[config.mk]
export PLATFORM = asap7
export DESIGN_NAME = packet_forwarder
export DESIGN_NICKNAME = d
export VERILOG_FILES = /design/src/rtl/packet_forwarder.sv
export SDC_FILE = /design/constraint.sdc
export NUM_CORES = 1
export LEC_CHECK = 0
export BUFFER_PORTS_ARGS = -buffer_cell BUFx2_ASAP7_75t_R
export CAP_MARGIN = 25
export CORE_UTILIZATION = 35
export CORNER = TC
export DETAILED_ROUTE_END_ITERATION = 16
export GPL_TIMING_DRIVEN = 0
export PLACE_DENSITY = 0.67
export SETUP_SLACK_MARGIN = 20.0
export SKIP_LAST_GASP = 1
export SLEW_MARGIN = 20
export SYNTH_ARGS = -nofsm -noshare
export SYNTH_HDL_FRONTEND = slang
export SYNTH_SLANG_ARGS = --single-unit
[constraint.sdc]
# times in ps, capacitances in fF
create_clock -name clk -period 805 [get_ports clk]
set_clock_uncertainty 20 [all_clocks]
set_input_delay 120.75 -clock clk [delete_from_list [all_inputs] [get_ports clk]]
set_output_delay 120.75 -clock clk [all_outputs]
set_load 0.5 [all_outputs]
[src/rtl/packet_forwarder.sv]
// packet_forwarder: drains one buffered packet from packet memory as 64-bit
// AXI-Stream beats and releases the buffer with a one-cycle done pulse.
module packet_forwarder #(
    parameter int ADDR_WIDTH = 10,
    parameter int LEN_WIDTH  = ADDR_WIDTH + 4
) (
    input  logic                  clk,
    input  logic                  rst,
    input  logic                  ready_for_forwarder,
    input  logic [LEN_WIDTH-1:0]  pkt_len,
    output logic [ADDR_WIDTH-1:0] forwarder_rd_addr,
    output logic                  forwarder_rd_en,
    input  logic [63:0]           forwarder_rd_data,
    output logic                  forwarder_done,
    output logic [63:0]           m_tdata,
    output logic [7:0]            m_tkeep,
    output logic                  m_tlast,
    output logic                  m_tvalid,
    input  logic                  m_tready,
    output logic [31:0]           pkt_count
);
    localparam int DATA_W = 64;
    localparam int WORD_W = ADDR_WIDTH + 1;
    localparam logic [LEN_WIDTH-1:0] MAX_LEN = LEN_WIDTH'(8) << ADDR_WIDTH;

    // Lengths beyond the buffer size are clamped to a full buffer.
    function automatic logic [LEN_WIDTH-1:0] sat_len(input logic [LEN_WIDTH-1:0] len);
        return (len > MAX_LEN) ? MAX_LEN : len;
    endfunction

    function automatic logic [7:0] tail_keep(input logic [2:0] rem);
        return (rem == 3'd0) ? 8'hFF : 8'((9'd1 << rem) - 9'd1);
    endfunction

    typedef enum logic [1:0] {IDLE, STREAM, DONE, COOL} state_t;

    state_t                  state, state_nxt;
    logic [WORD_W-1:0]       words_q;
    logic [WORD_W-1:0]       issued_q;
    logic [7:0]              lastkeep_q;
    logic [ADDR_WIDTH-1:0]   addr_hold_q;
    logic [LEN_WIDTH-1:0]    len_sat;
    logic [LEN_WIDTH-1:0]    len_rnd;
    logic [WORD_W-1:0]       words_d;
    logic                    issue;
    logic                    pop;
    logic                    credit_ok;
    logic [2:0]              occupancy;

    logic                    vld_p1;
    logic                    last_p1;

    logic [DATA_W-1:0]       fifo_data [2];
    logic [1:0]              fifo_last;
    logic                    wr_ptr;
    logic                    rd_ptr;
    logic [1:0]              fifo_cnt;

    assign len_sat = sat_len(pkt_len);
    assign len_rnd = len_sat + LEN_WIDTH'(7);
    assign words_d = WORD_W'(len_rnd >> 3);

    assign pop       = m_tvalid & m_tready;
    assign occupancy = {1'b0, fifo_cnt} + {2'b00, vld_p1};
    // A word leaving this cycle frees a slot for a read issued this cycle.
    assign credit_ok = occupancy < (3'd2 + {2'b00, pop});

    always_comb begin
        state_nxt      = state;
        issue          = 1'b0;
        forwarder_done = 1'b0;
        case (state)
            IDLE: begin
                if (ready_for_forwarder) begin
                    state_nxt = (pkt_len != '0) ? STREAM : DONE;
                end
            end
            STREAM: begin
                issue = (issued_q < words_q) && credit_ok;
                if (pop && m_tlast) begin
                    state_nxt = DONE;
                end
            end
            DONE: begin
                forwarder_done = 1'b1;
                state_nxt      = COOL;
            end
            COOL: state_nxt = IDLE;
            default: state_nxt = IDLE;
        endcase
        if (rst) begin
            issue          = 1'b0;
            forwarder_done = 1'b0;
        end
    end

    assign forwarder_rd_en   = issue;
    assign forwarder_rd_addr = issue ? issued_q[ADDR_WIDTH-1:0] : addr_hold_q;

    always_ff @(posedge clk) begin
        if (rst) begin
            state       <= IDLE;
            words_q     <= '0;
            issued_q    <= '0;
            lastkeep_q  <= '0;
            addr_hold_q <= '0;
            vld_p1      <= 1'b0;
            last_p1     <= 1'b0;
            fifo_last   <= '0;
            wr_ptr      <= 1'b0;
            rd_ptr      <= 1'b0;
            fifo_cnt    <= '0;
            pkt_count   <= '0;
        end else begin
            state <= state_nxt;
            if (state == IDLE && ready_for_forwarder) begin
                words_q    <= words_d;
                lastkeep_q <= tail_keep(len_sat[2:0]);
                issued_q   <= '0;
            end else if (issue) begin
                issued_q <= issued_q + WORD_W'(1);
            end
            if (issue) begin
                addr_hold_q <= issued_q[ADDR_WIDTH-1:0];
            end
            // Stage p1: read data returns one cycle after the strobe.
            vld_p1  <= issue;
            last_p1 <= issue && (issued_q == words_q - WORD_W'(1));
            if (vld_p1) begin
                fifo_last[wr_ptr] <= last_p1;
                wr_ptr            <= ~wr_ptr;
            end
            if (pop) begin
                rd_ptr <= ~rd_ptr;
            end
            fifo_cnt <= fifo_cnt + {1'b0, vld_p1} - {1'b0, pop};
            if (state == DONE) begin
                pkt_count <= pkt_count + 32'd1;
            end
        end
    end

    always_ff @(posedge clk) begin
        if (vld_p1) begin
            fifo_data[wr_ptr] <= forwarder_rd_data;
        end
    end

    // Stage p2: FIFO head presented on the stream; idle outputs read as zero.
    assign m_tvalid = (fifo_cnt != 2'd0);
    assign m_tdata  = m_tvalid ? fifo_data[rd_ptr] : '0;
    assign m_tlast  = m_tvalid & fifo_last[rd_ptr];
    assign m_tkeep  = !m_tvalid ? 8'h00 : (fifo_last[rd_ptr] ? lastkeep_q : 8'hFF);

endmodule

==> results.json, run 1 <==
{
  "vias": 10800,
  "synth_cell_type_count": 35,
  "dp_cells": 1514,
  "grt_overflow_total": 0,
  "crit_type": "reg -> out",
  "grt_usage": 0.0770,
  "drv_cap": 0,
  "synth_top_area_cell": "DFFHQNx1",
  "ctsHoldBuffers": 0,
  "top_usage_layer": "M2",
  "initial_utilization": 0.357,
  "synth_area_leaders": "DFFHQNx1 41%, AO21x1 8.7%, NOR2x1 8.4%",
  "drive_gt1_frac": 0.365,
  "max_slew.worst_pin.slew_ps": 68.4,
  "period_needed_ps": 617,
  "drt_wl_total_um": 3320,
  "dieWidth_um": 22.6,
  "clock_latency_ps": 98,
  "synth-simple-area-share": 0.235,
  "n_antenna_cell": 0,
  "fin_cells": 1559,
  "routabilityCongestion": 0.548,
  "cts_buffers": 27,
  "cts.path.max_buffers": 3,
  "power_leakage_nw": 158,
  "finalSetupTns_ps": 0,
  "drc": 0,
  "arrival_ps": 476,
  "root_buffer": "BUFx4",
  "antenna_left": 0,
  "grt_pass1_wl_um": 5130,
  "run_status": "completed",
  "yosys_register_bits": 211,
  "fmax_mhz": 1620,
  "peakVddDrop_uv": 2300,
  "viasPerCell": 6.90,
  "post-route-period-util": 0.767,
  "worst_hold_slack_ps": 23.3,
  "postCtsSetupBuffers": 0,
  "finalSetupViolCount": 0,
  "use_m2": 0.177,
  "cp-start-kind": "flop",
  "synthXorXnorAreaFrac": 0.0413,
  "synth_comb_area_leader": "simple AND/OR/NAND/NOR gates",
  "netlist_instances": 1169,
  "end_kind": "output pin",
  "synthesis.nets": 1251,
  "die_area_um2": 510,
  "grt_pass1_vias": 10000,
  "ios": 200,
  "cts.clk_slew.worst_paths_ps": 16,
  "core_area_um2": 416,
  "cts_tree": "built",
  "netlist_area_um2": 148,
  "port_buffers": 195,
  "required_ps": 664,
  "cts.sinks": 211,
  "drtPass1Iterations": 4,
  "synth-compound-area-share": 0.228,
  "cts-htree-levels": 1,
  "synth_top_area_share": 0.415,
  "dp_hpwl_um": 2440,
  "rsz0062_at_grt": "no",
  "yosysWarnings": 1,
  "drv_slew": 0,
  "cts_resized": 0,
  "final_nets": 1475,
  "wl_per_cell_um": 2.13,
  "critPathMaxFanout": 10,
  "layout_commonest_cell": "BUFx2",
  "dieHeight_um": 22.6,
  "syn_to_final_growth_pct": 16.9,
  "rows": 75,
  "syn_area_per_cell_um2": 0.127,
  "grt_max_degree": 13,
  "slew_headroom": 0.786,
  "yosysSeqAreaShare": 0.415,
  "hold_viol_final": 0,
  "hold_path_class": "in -> reg",
  "drtIter0Drc": 137,
  "final_cell_mix": "285 x BUFx2, 211 x DFFHQNx1, 148 x AO21x1",
  "p_per_area_mw_per_mm2": 6810,
  "globalRoutem3Util": 0.152,
  "grt_use_m4": 0.0267,
  "synthAdderAreaFrac": 0
}
metal layers:
layer	wire length (µm)	vias up
M7	0	-
M2	1320	5778
M3	1530	526
M1	-	4326
M4	334	133
M5	132	0
M6	0	0
cells in the mapped netlist, drive strengths merged:
cell type and n:
OR5 11, NOR3 1, INV 135, AND3 38, BUF 82, OR2 10
OAI22 2, OA31 1, DFFHQN 211, AO32 3, AO211 1, AO21 148
OAI21 13, OA211 78, OR4 10, NOR2 143, XNOR2 30, AND2 44
OA21 15, AO221 2, NAND2 93, OR3 28, AOI21 23, AO22 1
AND4 12, XOR2 8, OA221 1, OA22 2, AO31 3, AOI211 16
AOI22 4
registers in the layout (all words and copies together), names as in the netlist, named ones only:
register and flops:
addr_hold_q 10, fifo_cnt 2, fifo_data 128, fifo_last 2, issued_q 11, last_p1 1
lastkeep_q 8, pkt_count 32, rd_ptr 1, state 2, vld_p1 1, words_q 11
wr_ptr 1
cell families (layout without fill, tap and decap cells):
| family | Yosys count | after routing |
|---|---|---|
| AND/OR/NAND/NOR | 390 | 390 |
| AO/OA/AOI/OAI | 313 | 313 |
| buffers and inverters | 217 | 457 |
| flip-flops | 211 | 211 |
| XOR/XNOR | 38 | 38 |
layout make-up:
cell class,count,area [µm²]
Buffer,82,6.07
Timing Repair Buffer,195,14.2
Inverter,135,5.92
Clock buffer,45,6.43
Fill cell,2108,242
Tap cell,150,4.37
Sequential cell,211,61.5
Multi-Input combinational cell,741,74.9
through the flow:
| step | setup WS, ps | power [W] | area (µm²) | util |
|---|---|---|---|---|
| finish | 188 | 0.00118 | 173 | 0.417 |
| global route | 162 | 0.00122 | 173 | 0.417 |
| CTS | 181 | 0.00119 | 173 | 0.417 |
| detailed placement | 232 | 0.000938 | 167 | 0.402 |
| global placement | 234 | 0.000934 | 167 | 0.402 |
| floorplan | 315 | 0.000875 | 148 | - |
worst paths after layout:
| path | startpoint | slack, ps | cells past startpoint | to |
|---|---|---|---|---|
| setup / recovery | issued_q[7] | 188 | 10 | forwarder_rd_addr[6] |
| hold / removal | forwarder_rd_data[53] | 23 | 2 | fifo_data[0][53] |
| setup reg to reg | state[0] | 394 | 9 | pkt_count[31] |
| hold reg to reg | lastkeep_q[1] | 36 | 1 | lastkeep_q[1] |
critical path, cell delays in order, from the launching register on:
cell      delay [ps]
DFFHQNx1          70
XOR2x2            42
AO21x1            23
OR3x1             34
AO221x1           35
AOI22x1           18
INVx1             23
BUFx2             41
BUFx2             45
AOI21x1           21
BUFx2             21
report_power, final:
| group | switching, W | total [W] | internal, W |
|---|---|---|---|
| combinational | 0.000159 | 0.000357 | 0.000199 |
| clock | 0.000109 | 0.000255 | 0.000146 |
| sequential | 0.0000737 | 0.000569 | 0.000495 |
Power figures use the tool's default switching activity.
==> run 2: changes to the inputs <==
--- a/config.mk
+++ b/config.mk
@@ -5,13 +5,14 @@
 export SDC_FILE = /design/constraint.sdc
 export NUM_CORES = 1
 export LEC_CHECK = 0
+export ABC_AREA = 1
 export BUFFER_PORTS_ARGS = -buffer_cell BUFx2_ASAP7_75t_R
 export CAP_MARGIN = 25
 export CORE_UTILIZATION = 35
 export CORNER = TC
 export DETAILED_ROUTE_END_ITERATION = 16
 export GPL_TIMING_DRIVEN = 0
-export PLACE_DENSITY = 0.67
+export PLACE_DENSITY = 0.68
 export SETUP_SLACK_MARGIN = 20.0
 export SKIP_LAST_GASP = 1
 export SLEW_MARGIN = 20
==> constraint.sdc (replaced) <==
# times in ps, capacitances in fF
create_clock -name clk -period 559 [get_ports clk]
set_clock_uncertainty 20 [all_clocks]
set_input_delay 83.85 -clock clk [delete_from_list [all_inputs] [get_ports clk]]
set_output_delay 83.85 -clock clk [all_outputs]
set_load 0.5 [all_outputs]
==> results.json, run 2 <==
{
  "synth_common_cells": "212 x NAND2x1, 211 x DFFHQNx1, 170 x INVx1",
  "dp_hpwl_um": 2690,
  "core_area_um2": 438,
  "netlist_area_um2": 156,
  "root_buffer": "BUFx4",
  "cts.sinks": 211,
  "viasPerCell": 6.64,
  "n_antenna_cell": 0,
  "clock_latency_ps": 102,
  "arrival_ps": 413,
  "grt_pass1_vias": 11300,
  "async_reset_ff_frac": 0,
  "r2r_start": "pkt_count[8]",
  "vias": 12100,
  "path_common_cell": "NAND2x1",
  "drv_slew": 0,
  "cp-start-kind": "flop",
  "power_frac_seq": 0.486,
  "rows": 77,
  "largest_reg_flops": 128,
  "peakVddDrop_uv": 4070,
  "cts.path.max_buffers": 3,
  "wl_per_cell_um": 2.04,
  "end_kind": "output pin",
  "fin_cells": 1823,
  "p_int_w": 0.00125,
  "finalSetupTns_ps": 0,
  "combPwrFrac": 0.300,
  "hold_path_class": "in -> reg",
  "synthMostInstantiatedCell": "NAND2x1",
  "netlist_instances": 1269,
  "total_power_w": 0.00174,
  "period_needed_ps": 517,
  "grt_max_degree": 15,
  "drtIter0Drc": 228,
  "run_status": "completed",
  "synth_top_area_share": 0.395,
  "reg2regPathDepth": 9,
  "drtPass1Iterations": 3,
  "layout_commonest_cell": "BUFx2",
  "port_buffers": 198,
  "synth_cell_type_count": 30,
  "critPathMaxFanout": 7,
  "cts-htree-levels": 1,
  "grt_usage": 0.0824,
  "finalSetupViolCount": 0,
  "synth_top_area_cell": "DFFHQNx1",
  "dieWidth_um": 23.1,
  "routabilityCongestion": 0.525,
  "yosys_register_bits": 211,
  "ios": 200,
  "die_area_um2": 533,
  "worstPathCellList": "XOR2x2, INVx1, NAND2x1, AND4x1, OAI21x1, AOI21x1, BUFx6f, BUFx3, NAND2x1, NAND2x1, BUFx2",
  "regMostFlops": "fifo_data",
  "syn_to_final_growth_pct": 23.9,
  "p_sw_w": 0.000493,
  "drive_gt1_frac": 0.404,
  "syn_area_per_cell_um2": 0.123,
  "crit_path_max_incr_delay_ps": 64,
  "hold_depth": 4,
  "initial_utilization": 0.356,
  "max_slew.worst_pin.slew_ps": 118,
  "fmax_mhz": 1940,
  "power_leakage_nw": 175,
  "startpoint": "words_q[10]",
  "drc": 0,
  "cts_buffers": 27,
  "p_sw_frac": 0.284,
  "final_cell_mix": "412 x BUFx2, 212 x NAND2x1, 210 x DFFHQNx1",
  "slew_headroom": 0.633,
  "hold_viol_final": 0,
  "p_per_area_mw_per_mm2": 9010,
  "rsz0062_at_grt": "no",
  "post-route-period-util": 0.924,
  "antenna_left": 0,
  "grt_pass1_wl_um": 5740,
  "required_ps": 455,
  "crit_type": "reg -> out",
  "cts.clk_slew.worst_paths_ps": 15,
  "grt_overflow_total": 0,
  "final_nets": 1735,
  "synth_top_flop_cell": "DFFHQNx1",
  "top_regs": "fifo_data (128), pkt_count (32)",
  "cts_tree": "built",
  "synth_area_leaders": "DFFHQNx1 40%, NAND2x1 12%, NOR2x1 7.1%",
  "drv_cap": 0,
  "drt_wl_total_um": 3720,
  "synthesis.nets": 1351,
  "yosysSeqAreaShare": 0.395,
  "cp_slowest_cell": "DFFHQNx1",
  "clockPowerShare": 0.213,
  "dieHeight_um": 23.1,
  "hold_start": "pkt_len[12]",
  "yosysWarnings": 1,
  "dp_cells": 1621
}
[run 2: metrics by stage]
step                hold WS (ps)  area (µm²)  setup WS, ps   util
floorplan                   30.6         156           156      -
global placement            31.8         175          87.0  0.399
detailed placement          32.6         175          85.6  0.399
CTS                       0.0640         191          22.3  0.436
global route               0.247         193          22.3  0.441
finish                      9.21         193          42.4  0.441
[run 2: worst max-delay path, delay by kind of cell (launching register included)]
kind	cells	cell delay [ps]
AOI/OAI and AO/OA	2	36
xor gates and xnor gates	1	43
buffers and inverters	4	81
DFF	1	64
and+or+nand+nor	4	82
[run 2: routing by layer]
metal	vias up	wire [µm]	GRT usage
M7	-	0	0
M6	0	0	0
M5	0	127	0.0200
M4	140	368	0.0253
M3	605	1780	0.167
M2	6476	1450	0.189
M1	4889	-	-
[run 2: cells by family (layout without fill, tap and decap cells)]
| logic type | count (synthesis) | after routing | share of synthesized area |
|---|---|---|---|
| xor gates and xnor gates | 25 | 25 | 0.0258 |
| DFF | 211 | 211 | 0.395 |
| buffers and inverters | 238 | 638 | 0.0803 |
| adders and majority gates | 1 | 1 | 0.000843 |
| AOI/OAI and AO/OA | 331 | 331 | 0.227 |
| and+or+nand+nor | 463 | 463 | 0.271 |
[run 2: power by group through the flow]
stage | logic, W | clock network [W] | registers, W
floorplan | 0.000429 | 0 | 0.000852
global placement | 0.000494 | 0 | 0.000859
detailed placement | 0.000497 | 0 | 0.000861
CTS | 0.000517 | 0.000377 | 0.000846
global route | 0.000553 | 0.000393 | 0.000853
finish | 0.000522 | 0.000371 | 0.000845
[run 2: layout make-up]
| type | count | area (µm²) |
|---|---|---|
| Fill cell | 2180 | 245 |
| Sequential cell | 211 | 61.5 |
| Clock buffer | 43 | 6.25 |
| Inverter | 174 | 7.67 |
| Tap cell | 154 | 4.49 |
| Timing Repair Buffer | 355 | 26.1 |
| Buffer | 64 | 4.96 |
| Clock inverter | 2 | 0.190 |
| Multi-Input combinational cell | 820 | 81.7 |
[run 2: final timing paths]
check / end / slack, ps
worst min register to register: fifo_last[1] / 33
worst max-delay path: forwarder_rd_addr[4] / 42
worst min-delay path: words_q[9] / 9
worst max register to register: pkt_count[22] / 198
[run 2: repair_timing]
action                                  CTS  global route
gates resized for setup                   4             2
gates cloned                              0             2
endpoints found under the hold margin   130            19
setup buffers                             3             8
hold buffers                            128            16
pin swaps                                 1             2
endpoints found under the setup margin   10            10
==> run 3: changes to the inputs <==
--- a/config.mk
+++ b/config.mk
@@ -12,7 +12,7 @@
 export CORNER = TC
 export DETAILED_ROUTE_END_ITERATION = 16
 export GPL_TIMING_DRIVEN = 0
-export PLACE_DENSITY = 0.68
+export PLACE_DENSITY = 0.67
 export SETUP_SLACK_MARGIN = 20.0
 export SKIP_LAST_GASP = 1
 export SLEW_MARGIN = 20
==> constraint.sdc (replaced) <==
# times in ps, capacitances in fF
create_clock -name clk -period 590 [get_ports clk]
set_clock_uncertainty 20 [all_clocks]
set_input_delay 88.5 -clock clk [delete_from_list [all_inputs] [get_ports clk]]
set_output_delay 88.5 -clock clk [all_outputs]
set_load 0.5 [all_outputs]
==> results.json, run 3 (synthesis gave the netlist of run 2 again) <==
{
  "initial_utilization": 0.356,
  "hold_viol_final": 0,
  "drc": 0,
  "r2r_slack_ps": 230,
  "drv_cap": 0,
  "power_frac_seq": 0.482,
  "cts.clk_slew.worst_paths_ps": 16,
  "end_kind": "output pin",
  "layout_commonest_cell": "BUFx2",
  "grt_overflow_total": 0,
  "drtIter0Drc": 177,
  "p_sw_frac": 0.282,
  "r2r_start": "pkt_count[8]",
  "hold_path_class": "in -> reg",
  "hold_depth": 3,
  "clock_latency_ps": 101,
  "grt_max_degree": 14,
  "cts.path.max_buffers": 3,
  "reg2regPathDepth": 9,
  "clockPowerShare": 0.225,
  "max_slew.worst_pin.slew_ps": 120,
  "regToRegEndpoint": "pkt_count[22]",
  "drive_gt1_frac": 0.394,
  "cts_tree": "built",
  "crit_type": "reg -> out",
  "m3_length_um": 1770,
  "dp_hpwl_um": 2690,
  "m2Wirelength_um": 1410,
  "top_regs": "fifo_data (128), pkt_count (32)",
  "dp_cells": 1621,
  "regMostFlops": "fifo_data",
  "cts.sinks": 211,
  "finalSetupTns_ps": 0,
  "combPwrFrac": 0.293,
  "syn_to_final_growth_pct": 22.6,
  "rsz0062_at_grt": "no",
  "arrival_ps": 433,
  "p_int_w": 0.00119,
  "hold_start": "forwarder_rd_data[3]",
  "cts_buffers": 27,
  "n_antenna_cell": 0,
  "final_cell_mix": "388 x BUFx2, 212 x NAND2x1, 210 x DFFHQNx1",
  "fin_cells": 1795,
  "die_area_um2": 533,
  "p_sw_w": 0.000468,
  "power_leakage_nw": 173,
  "worstHoldEndpoint": "fifo_data[1][3]",
  "largest_reg_flops": 128,
  "drtPass1Iterations": 4,
  "route.m4.wl_um": 354,
  "dpl_cell_area_um2": 175,
  "routabilityCongestion": 0.530,
  "drv_slew": 0,
  "grt_pass1_vias": 11000,
  "required_ps": 482,
  "port_buffers": 198,
  "final_core_util": 0.436,
  "cts-htree-levels": 1,
  "viasPerCell": 6.63,
  "grt_pass1_wl_um": 5580,
  "post-route-period-util": 0.919,
  "drt_wl_total_um": 3660,
  "grt_usage": 0.0799,
  "vias": 11900,
  "wl_per_cell_um": 2.04,
  "root_buffer": "BUFx4",
  "dieWidth_um": 23.1,
  "fmax_mhz": 1850,
  "p_per_area_mw_per_mm2": 8710,
  "worst_hold_slack_ps": 8.42,
  "final_cell_area_um2": 191,
  "core_area_um2": 438,
  "slew_headroom": 0.624,
  "run_status": "completed",
  "critPathMaxFanout": 10,
  "period_needed_ps": 542,
  "cp-start-kind": "flop",
  "rows": 77,
  "dieHeight_um": 23.1,
  "ios": 200,
  "finalSetupViolCount": 0,
  "antenna_left": 0,
  "peakVddDrop_uv": 3490,
  "final_nets": 1704
}
## run 3: cell count changes in the layout (fill, tap and decap cells not counted)
cell / before / now
BUFx2: 412 / 388
BUFx3: 12 / 5
BUFx10: 0 / 5
BUFx6f: 5 / 2
BUFx4f: 5 / 7
BUFx24: 1 / 0
INVx3: 1 / 2
INVx6: 1 / 0
## run 3: cell type report
| class | count | area, µm² |
|---|---|---|
| flip-flops and latches | 211 | 61.5 |
| clock inverters | 2 | 0.146 |
| fillers | 2160 | 247 |
| repair buffers | 324 | 23.7 |
| clock buffers | 46 | 6.85 |
| well taps | 154 | 4.49 |
| plain buffers | 64 | 4.84 |
| inverters | 174 | 7.67 |
| multi-input cells | 820 | 81.7 |
## run 3: worst max-delay path by stage
stage,from,end,slack (ps),cells after the start
floorplan,m_tready,forwarder_rd_addr[6],178,9
global placement,m_tready,forwarder_rd_addr[8],108,11
detailed placement,m_tready,forwarder_rd_addr[8],111,11
CTS,issued_q[1],forwarder_rd_addr[8],24,10
global route,issued_q[1],forwarder_rd_addr[8],23,10
finish,issued_q[1],forwarder_rd_addr[8],48,10
## run 3: timing repair
action,4_1_cts,5_1_grt
hold endpoints to repair,128,82
hold buffers,70,53
endpoints found under the setup margin,0,10
gates resized for setup,0,1
setup buffers,0,3
## run 3: power by group through the flow
stage / combinational [W] / sequential (W) / clock [W]
detailed placement: 0.000472 / 0.000816 / 0
CTS: 0.000482 / 0.000801 / 0.000381
global placement: 0.000468 / 0.000814 / 0
floorplan: 0.000406 / 0.000807 / 0
finish: 0.000487 / 0.000801 / 0.000374
global route: 0.000516 / 0.000808 / 0.000396
## run 3: critical path: stages (launching register included)
cell      delay [ps]
DFFHQNx2          75
XOR2x2            45
AOI21x1           14
OR3x1             34
AOI21x1           15
OAI21x1           17
AOI21x1           29
BUFx3             40
NAND2x1           21
NAND2x1           19
BUFx2             21
## run 3: stage by stage
| stage | power (W) | setup slack [ps] |
|---|---|---|
| floorplan | 0.00121 | 178 |
| global placement | 0.00128 | 108 |
| detailed placement | 0.00129 | 111 |
| CTS | 0.00166 | 23.9 |
| global route | 0.00172 | 23.0 |
| finish | 0.00166 | 48.1 |
## run 3: metal layers
metal	part of all wire	track usage	vias to the layer above
M1	-	-	4830
M2	0.39	0.181	6354
M3	0.48	0.164	574
M4	0.097	0.0235	137
M5	0.034	0.0189	0
M6	0	0	0
M7	0	0	-
